File: config.mk
export PLATFORM = ihp-sg13g2
export DESIGN_NAME = frame_scheduler
export DESIGN_NICKNAME = d
export VERILOG_FILES = /design/src/rtl/fractal_pkg.sv /design/src/rtl/raster_counter.sv /design/src/rtl/frame_scheduler.sv
export SDC_FILE = /design/constraint.sdc
export NUM_CORES = 1
export LEC_CHECK = 0
export BUFFER_PORTS_ARGS = -buffer_cell sg13g2_buf_1
export CAP_MARGIN = 20
export CORE_ASPECT_RATIO = 0.9
export CORE_MARGIN = 20
export CORE_UTILIZATION = 55
export DETAILED_ROUTE_END_ITERATION = 10
export GPL_ROUTABILITY_DRIVEN = 0
export PLACE_DENSITY_LB_ADDON = 0.25
export SYNTH_ARGS = -nofsm -noshare
export SYNTH_HDL_FRONTEND = slang
export SYNTH_SLANG_ARGS = --single-unit
export TNS_END_PERCENT = 1
File: constraint.sdc
create_clock -name aclk -period 1.7 [get_ports aclk]
set_input_delay 0.085 -clock aclk [delete_from_list [all_inputs] [get_ports aclk]]
set_output_delay 0.085 -clock aclk [all_outputs]
set_load 0.02 [all_outputs]
File: src/rtl/fractal_pkg.sv
// fractal_pkg: shared raster sizes, field widths, scheduler states and the iteration-to-RGB palette.
package fractal_pkg;
    localparam int X_SIZE   = 640;
    localparam int Y_SIZE   = 480;
    localparam int X_W      = 10;
    localparam int Y_W      = 9;
    localparam int ITER_W   = 8;
    localparam int MAX_ITER = 255;

    typedef enum logic [1:0] {IDLE, RUN, DRAIN} state_t;

    // Points that never escaped are drawn black; all other points use a fixed ramp.
    function automatic logic [3*ITER_W-1:0] palette(input logic [ITER_W-1:0] iter, input logic [ITER_W-1:0] max_iter);
        return (iter == max_iter) ? '0 : {iter, iter[ITER_W-2:0], 1'b0, ~iter};
    endfunction
endpackage

File: src/rtl/raster_counter.sv
// raster_counter: x/y raster position that steps one pixel per advance and wraps at frame end.
// Ports: clk/rst (async high), clear (sync to 0,0), advance; x, y, first (0,0), lastx (end of line), last (final pixel).
module raster_counter import fractal_pkg::*; #(
    parameter int X_SIZE = fractal_pkg::X_SIZE,
    parameter int Y_SIZE = fractal_pkg::Y_SIZE
) (
    input  logic           clk,
    input  logic           rst,
    input  logic           clear,
    input  logic           advance,
    output logic [X_W-1:0] x,
    output logic [Y_W-1:0] y,
    output logic           first,
    output logic           lastx,
    output logic           last
);
    assign first = (x == '0) && (y == '0);
    assign lastx = x == X_W'(X_SIZE - 1);
    assign last  = lastx && (y == Y_W'(Y_SIZE - 1));

    always_ff @(posedge clk or posedge rst) begin
        if (rst) begin
            x <= '0;
            y <= '0;
        end else if (clear) begin
            x <= '0;
            y <= '0;
        end else if (advance) begin
            x <= lastx ? '0 : x + 1'b1;
            y <= last ? '0 : (lastx ? y + 1'b1 : y);
        end
    end
endmodule

File: src/rtl/frame_scheduler.sv
// frame_scheduler: dispatches one frame of pixel jobs round-robin to the engines and streams coloured results to the packer in raster order.
// Ports: aclk/areset (async high); start/continuous control, busy/frame_done status; job_valid/job_ready/job_x/job_y to engines;
//        res_valid/res_iter/res_ack from engines; r/g/b/valid/sof/eol with in_stream_ready to the packer.
module frame_scheduler import fractal_pkg::*; #(
    parameter int NUM_ENGINES = 2,
    parameter int X_SIZE      = fractal_pkg::X_SIZE,
    parameter int Y_SIZE      = fractal_pkg::Y_SIZE,
    parameter int MAX_ITER    = fractal_pkg::MAX_ITER
) (
    input  logic                          aclk,
    input  logic                          areset,
    input  logic                          start,
    input  logic                          continuous,
    output logic                          busy,
    output logic                          frame_done,
    output logic [NUM_ENGINES-1:0]        job_valid,
    input  logic [NUM_ENGINES-1:0]        job_ready,
    output logic [X_W-1:0]                job_x,
    output logic [Y_W-1:0]                job_y,
    input  logic [NUM_ENGINES-1:0]        res_valid,
    input  logic [ITER_W*NUM_ENGINES-1:0] res_iter,
    output logic [NUM_ENGINES-1:0]        res_ack,
    output logic [7:0]                    r,
    output logic [7:0]                    g,
    output logic [7:0]                    b,
    output logic                          valid,
    output logic                          sof,
    output logic                          eol,
    input  logic                          in_stream_ready
);
    localparam int PW = NUM_ENGINES > 1 ? $clog2(NUM_ENGINES) : 1;

    state_t            state, state_next;
    logic [PW-1:0]     issue_ptr, collect_ptr;
    logic              job_fire, ack_fire, done, last_px;
    logic              d_first, d_lastx, d_last, c_first, c_lastx, c_last;
    logic [X_W-1:0]    cx;
    logic [Y_W-1:0]    cy;
    logic [ITER_W-1:0] sel_iter;
    logic              unused_ok;

    raster_counter #(.X_SIZE(X_SIZE), .Y_SIZE(Y_SIZE)) u_dispatch (
        .clk(aclk), .rst(areset), .clear(state != RUN), .advance(job_fire),
        .x(job_x), .y(job_y), .first(d_first), .lastx(d_lastx), .last(d_last)
    );

    // The collect side wraps to (0,0) by itself after the final pixel, so it never needs clearing mid-run.
    raster_counter #(.X_SIZE(X_SIZE), .Y_SIZE(Y_SIZE)) u_collect (
        .clk(aclk), .rst(areset), .clear(state == IDLE), .advance(ack_fire),
        .x(cx), .y(cy), .first(c_first), .lastx(c_lastx), .last(c_last)
    );

    assign unused_ok = ^{d_first, d_lastx, cx, cy};
    assign busy      = state != IDLE;
    assign job_valid = (state == RUN) ? NUM_ENGINES'(1) << issue_ptr : '0;
    assign job_fire  = |(job_valid & job_ready);
    assign sel_iter  = res_iter[ITER_W*int'(collect_ptr) +: ITER_W];
    // A result can be taken whenever the output slot is empty or is being drained this cycle.
    assign ack_fire  = res_valid[collect_ptr] & (~valid | in_stream_ready);
    assign res_ack   = ack_fire ? NUM_ENGINES'(1) << collect_ptr : '0;
    assign done      = (state == DRAIN) & valid & in_stream_ready & last_px;

    always_comb begin
        state_next = state;
        case (state)
            IDLE:    state_next = start ? RUN : IDLE;
            RUN:     state_next = (job_fire && d_last) ? DRAIN : RUN;
            default: state_next = done ? (continuous ? RUN : IDLE) : DRAIN;
        endcase
    end

    always_ff @(posedge aclk or posedge areset) begin
        if (areset) begin
            state       <= IDLE;
            issue_ptr   <= '0;
            collect_ptr <= '0;
            frame_done  <= 1'b0;
            valid       <= 1'b0;
            sof         <= 1'b0;
            eol         <= 1'b0;
            last_px     <= 1'b0;
            r           <= '0;
            g           <= '0;
            b           <= '0;
        end else begin
            state      <= state_next;
            frame_done <= done;
            if (job_fire)
                issue_ptr <= (issue_ptr == PW'(NUM_ENGINES - 1)) ? '0 : issue_ptr + 1'b1;
            if (ack_fire) begin
                collect_ptr <= (collect_ptr == PW'(NUM_ENGINES - 1)) ? '0 : collect_ptr + 1'b1;
                {r, g, b}   <= palette(sel_iter, ITER_W'(MAX_ITER));
                valid       <= 1'b1;
                sof         <= c_first;
                eol         <= c_lastx;
                last_px     <= c_last;
            end else if (in_stream_ready) begin
                valid <= 1'b0;
            end
        end
    end
endmodule
==> flow_summary.ini, run 1 <==
[clock_tree]
clkTransAtPathRegs_ps = 30
cts_resized = 0
cts_sinks = 63
htree_levels = 4
worstSkewPairLatency_ps = 330
cts_root_buffer = buf_4
cts_made_buffers = 17
cts_tree = done
clk_path_buf_depth = 2

[setup_path]
path_cells = nand2b_1 -> nor4_1 -> nand3_1 -> nor2_1 -> o21ai_1 -> dlygate4sd3_1
worstSetupPathType = flip-flop to flip-flop
reg2regPathDepth = 6
worstPathArrival_ps = 1810
cp_slowest_stage_delay_ps = 380
crit_path_top_delay_cell = dlygate4sd3_1
worstPathRequired_ps = 1910
critical_path_peak_fanout = 5
crit_path_end_kind = flip-flop
r2r_start = u_dispatch.x[9]$_DFFE_PP0P_
startpoint = u_dispatch.x[9]$_DFFE_PP0P_
start_kind = flip-flop
reg2reg_to = state[0]$_DFF_PP0_
r2r_slack_ps = 100

[finish]
insertedDiodeCount = 0
stdcell_count = 452
fin_util_pct = 67.6
layout-drive-gt1-share_pct = 5.09
nNetsFinal = 478
final.fill_count = 504
syn2layout_area_growth_pct = 17.9
design_area_um2 = 6930

[logic_synthesis]
ys_seq_elements = 63
synthesis.nets = 373
ys.flop_type = dfrbpq_1
syn_area_um2 = 5880
synth_area_leaders = dfrbpq_1 53%, nand2_1 5.2%, nor2_1 4.8%
synthTopCellsByCount = 63 x dfrbpq_1, 42 x nand2_1, 39 x nor2_1
synth_warnings = 1
synth_top_area_share_pct = 52.5
syn_area_per_cell_um2 = 16.9
yosysMostFrequentCell = dfrbpq_1
syn-instance-count = 348
synth_area_leader_cell = dfrbpq_1
ys_types = 32
synth_seq_area_share_pct = 52.5

[timing]
rsz0062_at_grt = false
drv_fanout = 1
min_period_ps = 1600
max_freq_mhz = 625
hold_slack_ps = 9.56
setup_viol = 0
hold_violations = 0
setup_tns_ps = 0
setup_slack_ps = 101
clock_skew_ps = 4.75
slew_headroom_pct = 87.5
slew_viol_final = 0
tightest_slew_ps = 312
timing.final.crit_share_pct = 94.1

[floorplanning]
start_util_pct = 57.3
die_w_um = 149
tap-cell-count = 0
io_pins = 77
fp.dieH_um = 138
coreArea_um2 = 10300
die-area_um2 = 20600
fp-row-count = 25

[drt]
routed_wl_um = 11100
postRouteAntennaNets = 0
route.vias.total = 2696
via_per_inst = 5.96
drt-initial-drc-count = 126
drc = 0
wl_per_cell_um = 24.5
dr.pass1.iters = 4

[status]
violations = max-fanout violations
status = finished with violations

[pwr]
leakagePower_nw = 244
ir_drop_uv = 6550
total_power_mw = 4.39
power_density_nw_per_um2 = 634

[run]
drv_cap = 0

[place]
place_inst = 428
io_buffers = 75
place_ws_ps = 345
place_area_um2 = 6430
dp_hpwl_um = 8710

[grt]
grt_pass1_wl_um = 17600
antenna_found_initial = 0
grt_pass1_vias = 2807
grt-ovfl-total = 0
grt_max_degree = 17
track_usage_pct = 7.57

[worst_hold_path]
min_path_type = input pin to async pin
logic make-up (layout without fill, tap and decap cells):
family,Yosys count,count (layout),synth area share (%)
XOR/XNOR,25,25,6.17
multiplexers,12,12,3.70
buffers and inverters,32,136,3.95
flip-flops,63,63,52.5
AO/OA/AOI/OAI,44,44,7.25
AND/OR/NAND/NOR,171,171,26.3
other,1,1,0.123
state kept, by name, summed over array words and instances (netlist names), 2 cells and up:
name and count:
b 8, r 8, state 2, u_collect.x 10
u_collect.y 9, u_dispatch.x 10, u_dispatch.y 9
worst max path at each step:
stage	end	slack (ps)	depth (start not counted)
floorplan	b[0]$_DFFE_PP0P_	300	1
global placement	u_dispatch.y[2]$_DFFE_PP0P_	440	6
detailed placement	u_dispatch.y[4]$_DFFE_PP0P_	350	6
CTS	state[0]$_DFF_PP0_	150	6
global route	state[0]$_DFF_PP0_	30	6
finish	state[0]$_DFF_PP0_	100	6
routing by layer:
| layer | wire length [um] | share of wire, % | GRT usage (%) |
|---|---|---|---|
| Metal2 | 6050 | 55 | 19.2 |
| Metal3 | 4720 | 43 | 11.7 |
| Metal4 | 315 | 2.8 | 0.243 |
| Metal5 | 0 | 0 | 0 |
layout by cell type (no fill, tap or decap):
cell            n
a21o_1          3
a21oi_1        15
a221oi_1        2
a22oi_1         3
and2_1         11
and3_1          7
and3_2          1
and4_1          5
buf_1          98
buf_4           1
buf_8          16
dfrbpq_1       63
dlygate4sd3_1   6
inv_1          15
mux2_1         12
nand2_1        42
nand2b_1        7
nand3_1        16
nand3b_1        1
nand4_1        12
nor2_1         39
nor2_2          1
nor2b_1         9
nor3_1          6
nor4_1          6
nor4_2          3
o21ai_1        21
or2_1           3
or2_2           1
or4_1           1
tielo           1
xnor2_1        10
xor2_1         15
final cells by class:
class | instances | area [um^2] | area share (%)
repair buffers | 104 | 809 | 11.7
multi-input cells | 252 | 2550 | 36.8
flip-flops and latches | 63 | 3090 | 44.6
inverters | 14 | 76.2 | 1.10
tie cells | 1 | 7.26 | 0.105
clock inverters | 1 | 5.44 | 0.0786
clock buffers | 17 | 392 | 5.66
where the power goes:
group	switching (mW)	internal (mW)	total [mW]
clock network	0.390	0.708	1.10
registers	0.121	2.37	2.49
logic	0.508	0.297	0.805
total	1.02	3.37	4.39
what timing repair did:
| action | 4_1_cts | 5_1_grt |
|---|---|---|
| hold buffers | 5 | 1 |
| setup buffers | 0 | 0 |
| endpoints found under the hold margin | 4 | 1 |
worst max-delay path, delay by kind of cell (launching register included):
family / cells / cell delay, ps
compound gates: 1 / 70
flops: 1 / 220
buf+inv: 1 / 380
simple gates: 4 / 800
Note: power is estimated with default switching activity, not from simulation.
==> run 2: changes to the inputs <==
--- a/config.mk
+++ b/config.mk
@@ -10,6 +10,7 @@
 export CORE_ASPECT_RATIO = 0.9
 export CORE_MARGIN = 20
 export CORE_UTILIZATION = 55
+export CTS_BUF_LIST = sg13g2_buf_16
 export DETAILED_ROUTE_END_ITERATION = 10
 export GPL_ROUTABILITY_DRIVEN = 0
 export PLACE_DENSITY_LB_ADDON = 0.25
==> flow_summary.ini, run 2 (synthesis gave the netlist of run 1 again) <==
[grt]
track_usage_pct = 7.69
grt_pass1_vias = 2779
grt_pass1_wl_um = 17800
grt-ovfl-total = 0
grt_max_degree = 17
antenna_found_initial = 0

[finish]
insertedDiodeCount = 0
layout_commonest_cell = buf_1
nNetsFinal = 472
fin_util_pct = 70.3
syn2layout_area_growth_pct = 22.7
layout_common_cells = 98 x buf_1, 63 x dfrbpq_1, 42 x nand2_1
stdcell_count = 446
top_regs = u_collect.x x10, u_dispatch.x x10
layout-drive-gt1-share_pct = 5.16

[timing]
slew_headroom_pct = 87.8
hold_violations = 0
setup_tns_ps = 0
rsz0062_at_grt = false
drv_fanout = 1
tightest_slew_ps = 306
hold_slack_ps = 54.0
slew_viol_final = 0
setup_slack_ps = 297
clock_skew_ps = 16.7
max_freq_mhz = 713
setup_viol = 0
timing.final.crit_share_pct = 82.5
min_period_ps = 1400

[drt]
dr.pass1.iters = 4
routed_wl_um = 11300
route.vias.total = 2714
postRouteAntennaNets = 0
drt-initial-drc-count = 132
wl_per_cell_um = 25.3
drc = 0
via_per_inst = 6.09

[clock_tree]
worstSkewPairLatency_ps = 220
cts_setup_buffers = 0
cts_tree = done
ctsHoldBuffers = 0
clkTransAtPathRegs_ps = 20
htree_levels = 4
clk_path_buf_depth = 2
cts_sinks = 63
cts_root_buffer = buf_16
cts_made_buffers = 17
cts_resized = 0

[pwr]
pwr-share-comb_pct = 15.2
p_sw_share_pct = 21.9
ir_drop_uv = 6340
leakagePower_nw = 240
clkPwrFrac_pct = 37.2
power_density_nw_per_um2 = 728
p_switching_mw = 1.15
power_frac_seq_pct = 47.5
p_int_mw = 4.10

[floorplanning]
fp-row-count = 25
io_pins = 77
start_util_pct = 57.3
fp.dieH_um = 138
die-area_um2 = 20600
tap-cell-count = 0
coreArea_um2 = 10300
die_w_um = 149

[setup_path]
r2r_start = u_dispatch.x[4]$_DFFE_PP0P_
crit_path_end_kind = flip-flop
critical_path_peak_fanout = 8
r2r_slack_ps = 300
reg2regPathDepth = 6
reg2reg_to = u_dispatch.y[4]$_DFFE_PP0P_
worstSetupPathType = flip-flop to flip-flop
start_kind = flip-flop
worstPathArrival_ps = 1490
worstPathRequired_ps = 1790

[place]
io_buffers = 75
place_ws_ps = 345
dp_hpwl_um = 8710
place_inst = 428

[worst_hold_path]
min_path_type = input pin to flip-flop
hold_end = state[0]$_DFF_PP0_
worstHoldStart = continuous
worstHoldPathCells = 3

[run]
drv_cap = 0

[status]
status = finished with violations
violations = max-fanout violations
[run 2: through the flow]
step	instance area [um^2]	power [mW]
global route	7210	5.43
CTS	7210	5.29
global placement	6430	3.30
detailed placement	6430	3.31
floorplan	5880	3.03
finish	7210	5.25
[run 2: per-layer routing]
metal	routed length [um]	global-route usage (%)
Metal5	13	0
Metal4	212	0.110
Metal2	6300	19.9
Metal3	4750	11.6
[run 2: worst max-delay path by stage]
stage,startpoint,to,slack (ps),depth (start not counted)
after floorplan,areset,b[0]$_DFFE_PP0P_,300,1
after global placement,u_dispatch.x[4]$_DFFE_PP0P_,u_dispatch.y[2]$_DFFE_PP0P_,440,6
after detailed placement,u_dispatch.x[4]$_DFFE_PP0P_,u_dispatch.y[4]$_DFFE_PP0P_,350,6
after CTS,u_dispatch.x[4]$_DFFE_PP0P_,u_dispatch.y[4]$_DFFE_PP0P_,340,6
after global routing,u_dispatch.x[4]$_DFFE_PP0P_,u_dispatch.y[4]$_DFFE_PP0P_,250,6
final,u_dispatch.x[4]$_DFFE_PP0P_,u_dispatch.y[4]$_DFFE_PP0P_,300,6
[run 2: area by class of cell]
type,instances,area [um^2]
sequential,63,3090
fill,463,3040
multi-input combinational,252,2550
clock buffer,17,771
timing repair buffer,98,711
inverter,14,76.2
tie,1,7.26
clock inverter,1,5.44
[run 2: critical path: stages, from the launching register on]
cell and delay (ps):
dfrbpq_1 230, and4_1 210, and4_1 280, buf_1 170, nand4_1 170, xor2_1 150, nor2_1 70
[run 2: power by group through the flow]
stage	combinational, mW	clock, mW	sequential, mW
floorplan	0.429	0	2.60
global placement	0.797	0	2.50
detailed placement	0.804	0	2.51
CTS	0.818	1.97	2.49
global route	0.886	2.03	2.52
finish	0.799	1.95	2.49
==> run 3: changes to the inputs <==
==> constraint.sdc (replaced) <==
create_clock -name aclk -period 1.3 [get_ports aclk]
set_input_delay 0.065 -clock aclk [delete_from_list [all_inputs] [get_ports aclk]]
set_output_delay 0.065 -clock aclk [all_outputs]
set_load 0.02 [all_outputs]
==> flow_summary.ini, run 3 (synthesis gave the netlist of run 1 again) <==
[finish]
layout-drive-gt1-share_pct = 8.44
insertedDiodeCount = 0
nNetsFinal = 488
top_regs = u_collect.x x10, u_dispatch.x x10
layout_common_cells = 104 x buf_1, 61 x dfrbpq_1, 42 x nand2_1
layout_commonest_cell = buf_1
syn2layout_area_growth_pct = 25.6
final.fill_count = 470

[clock_tree]
cts_tree = done
ctsHoldBuffers = 0
worstSkewPairLatency_ps = 210
cts_sinks = 63
cts_root_buffer = buf_16
htree_levels = 4
clkTransAtPathRegs_ps = 20
clk_path_buf_depth = 2
cts_made_buffers = 17

[setup_path]
critical_path_peak_fanout = 5
crit_path_end_kind = flip-flop
worstPathArrival_ps = 1290
start_kind = flip-flop
worstSetupPathType = flip-flop to flip-flop
worstPathRequired_ps = 1360

[drt]
postRouteAntennaNets = 0
dr.pass1.iters = 4
via_per_inst = 6.02
routed_wl_um = 11600
wl_per_cell_um = 25.0
drt-initial-drc-count = 119
route.vias.total = 2780
drc = 0

[timing]
slew_headroom_pct = 89.5
setup_tns_ps = 0
hold_violations = 0
slew_viol_final = 0
tightest_slew_ps = 264
clock_skew_ps = 8.25
max_freq_mhz = 813
hold_slack_ps = 18.6
drv_fanout = 1
setup_viol = 0
timing.final.crit_share_pct = 94.7
min_period_ps = 1230
rsz0062_at_grt = false

[floorplanning]
io_pins = 77
die_w_um = 149
die-area_um2 = 20600
fp-row-count = 25
start_util_pct = 57.3
fp.dieH_um = 138
coreArea_um2 = 10300
tap-cell-count = 0

[grt]
metal3_usage_pct = 11.4
grt_util_metal2_pct = 20.9
grt_busiest_layer = Metal2
grt-ovfl-total = 0
antenna_found_initial = 0
track_usage_pct = 7.81
grt_pass1_wl_um = 18100
grt_max_degree = 17
grt_use_metal4_pct = 0
grt_pass1_vias = 2841

[pwr]
power_frac_seq_pct = 47.2
clkPwrFrac_pct = 37.1
p_int_mw = 5.38
power_density_nw_per_um2 = 935
p_switching_mw = 1.52
leakagePower_nw = 229
p_sw_share_pct = 22.0
pwr-share-comb_pct = 15.6
ir_drop_uv = 9620

[run]
drv_cap = 0

[worst_hold_path]
min_path_type = input pin to flip-flop

[place]
dp_hpwl_um = 8890
io_buffers = 75

[status]
status = finished with violations
violations = max-fanout violations
[run 3: changes by cell type in the layout (fill, tap and decap cells not counted), moves of 2 or more]
cell      delta
buf_2        +8
dfrbpq_2     +2
dfrbpq_1     -2
buf_1        +6
[run 3: layer usage]
metal,up-vias,routed length (um)
Metal1,1459,-
Metal2,1259,6620
Metal3,60,4680
Metal4,2,257
Metal5,-,4
[run 3: power groups by stage]
stage | Combinational [mW] | Sequential [mW] | Clock [mW]
after floorplan | 0.562 | 3.40 | 0
after global placement | 1.06 | 3.26 | 0
after detailed placement | 1.08 | 3.28 | 0
after CTS | 1.09 | 3.26 | 2.59
after global routing | 1.19 | 3.29 | 2.67
final | 1.08 | 3.26 | 2.56
[run 3: through the flow]
step                total power, mW  utilization (%)  cells  area [um^2]  setup WS [ps]
floorplan                      3.96                -    348         5880            132
global placement               4.32             63.9    441         6550            133
detailed placement             4.35             63.9    441         6550           87.8
CTS                            6.94             71.5    459         7330           60.4
global route                   7.15             72.0    462         7380          0.458
finish                         6.90             72.0    462         7380           69.2
[run 3: final timing paths]
check | cells after the start | end | start | slack (ps)
max reg2reg | 5 | u_collect.x[9]$_DFFE_PP0P_ | u_collect.x[1]$_DFFE_PP0P_ | 70
max in group asynchronous | 4 | u_dispatch.y[0]$_DFFE_PP0P_ | areset | 800
max | 5 | u_collect.x[9]$_DFFE_PP0P_ | u_collect.x[1]$_DFFE_PP0P_ | 70
min | 3 | state[0]$_DFF_PP0_ | continuous | 20
min reg2reg | 2 | b[2]$_DFFE_PP0P_ | b[2]$_DFFE_PP0P_ | 280
min in group asynchronous | 2 | b[2]$_DFFE_PP0P_ | areset | 110
[run 3: critical path, stage by stage, from the launching register on]
cell      delay (ps)
dfrbpq_1         220
and4_1           210
and3_1           200
nand2_1          140
mux2_1           160
nor4_2           160
[run 3: cell type report]
| cell class | instances | area [um^2] | share of cell area, % |
|---|---|---|---|
| sequential | 63 | 3090 | 41.9 |
| timing repair buffer | 114 | 865 | 11.7 |
| tie | 1 | 7.26 | 0.0984 |
| clock buffer | 17 | 771 | 10.4 |
| multi-input combinational | 252 | 2560 | 34.7 |
| inverter | 14 | 78.0 | 1.06 |
| clock inverter | 1 | 5.44 | 0.0738 |
[run 3: what timing repair did]
item                                    in CTS  in global routing
resized for setup                            0                  8
endpoints found under the setup margin       0                  5
setup buffers                                0                  3
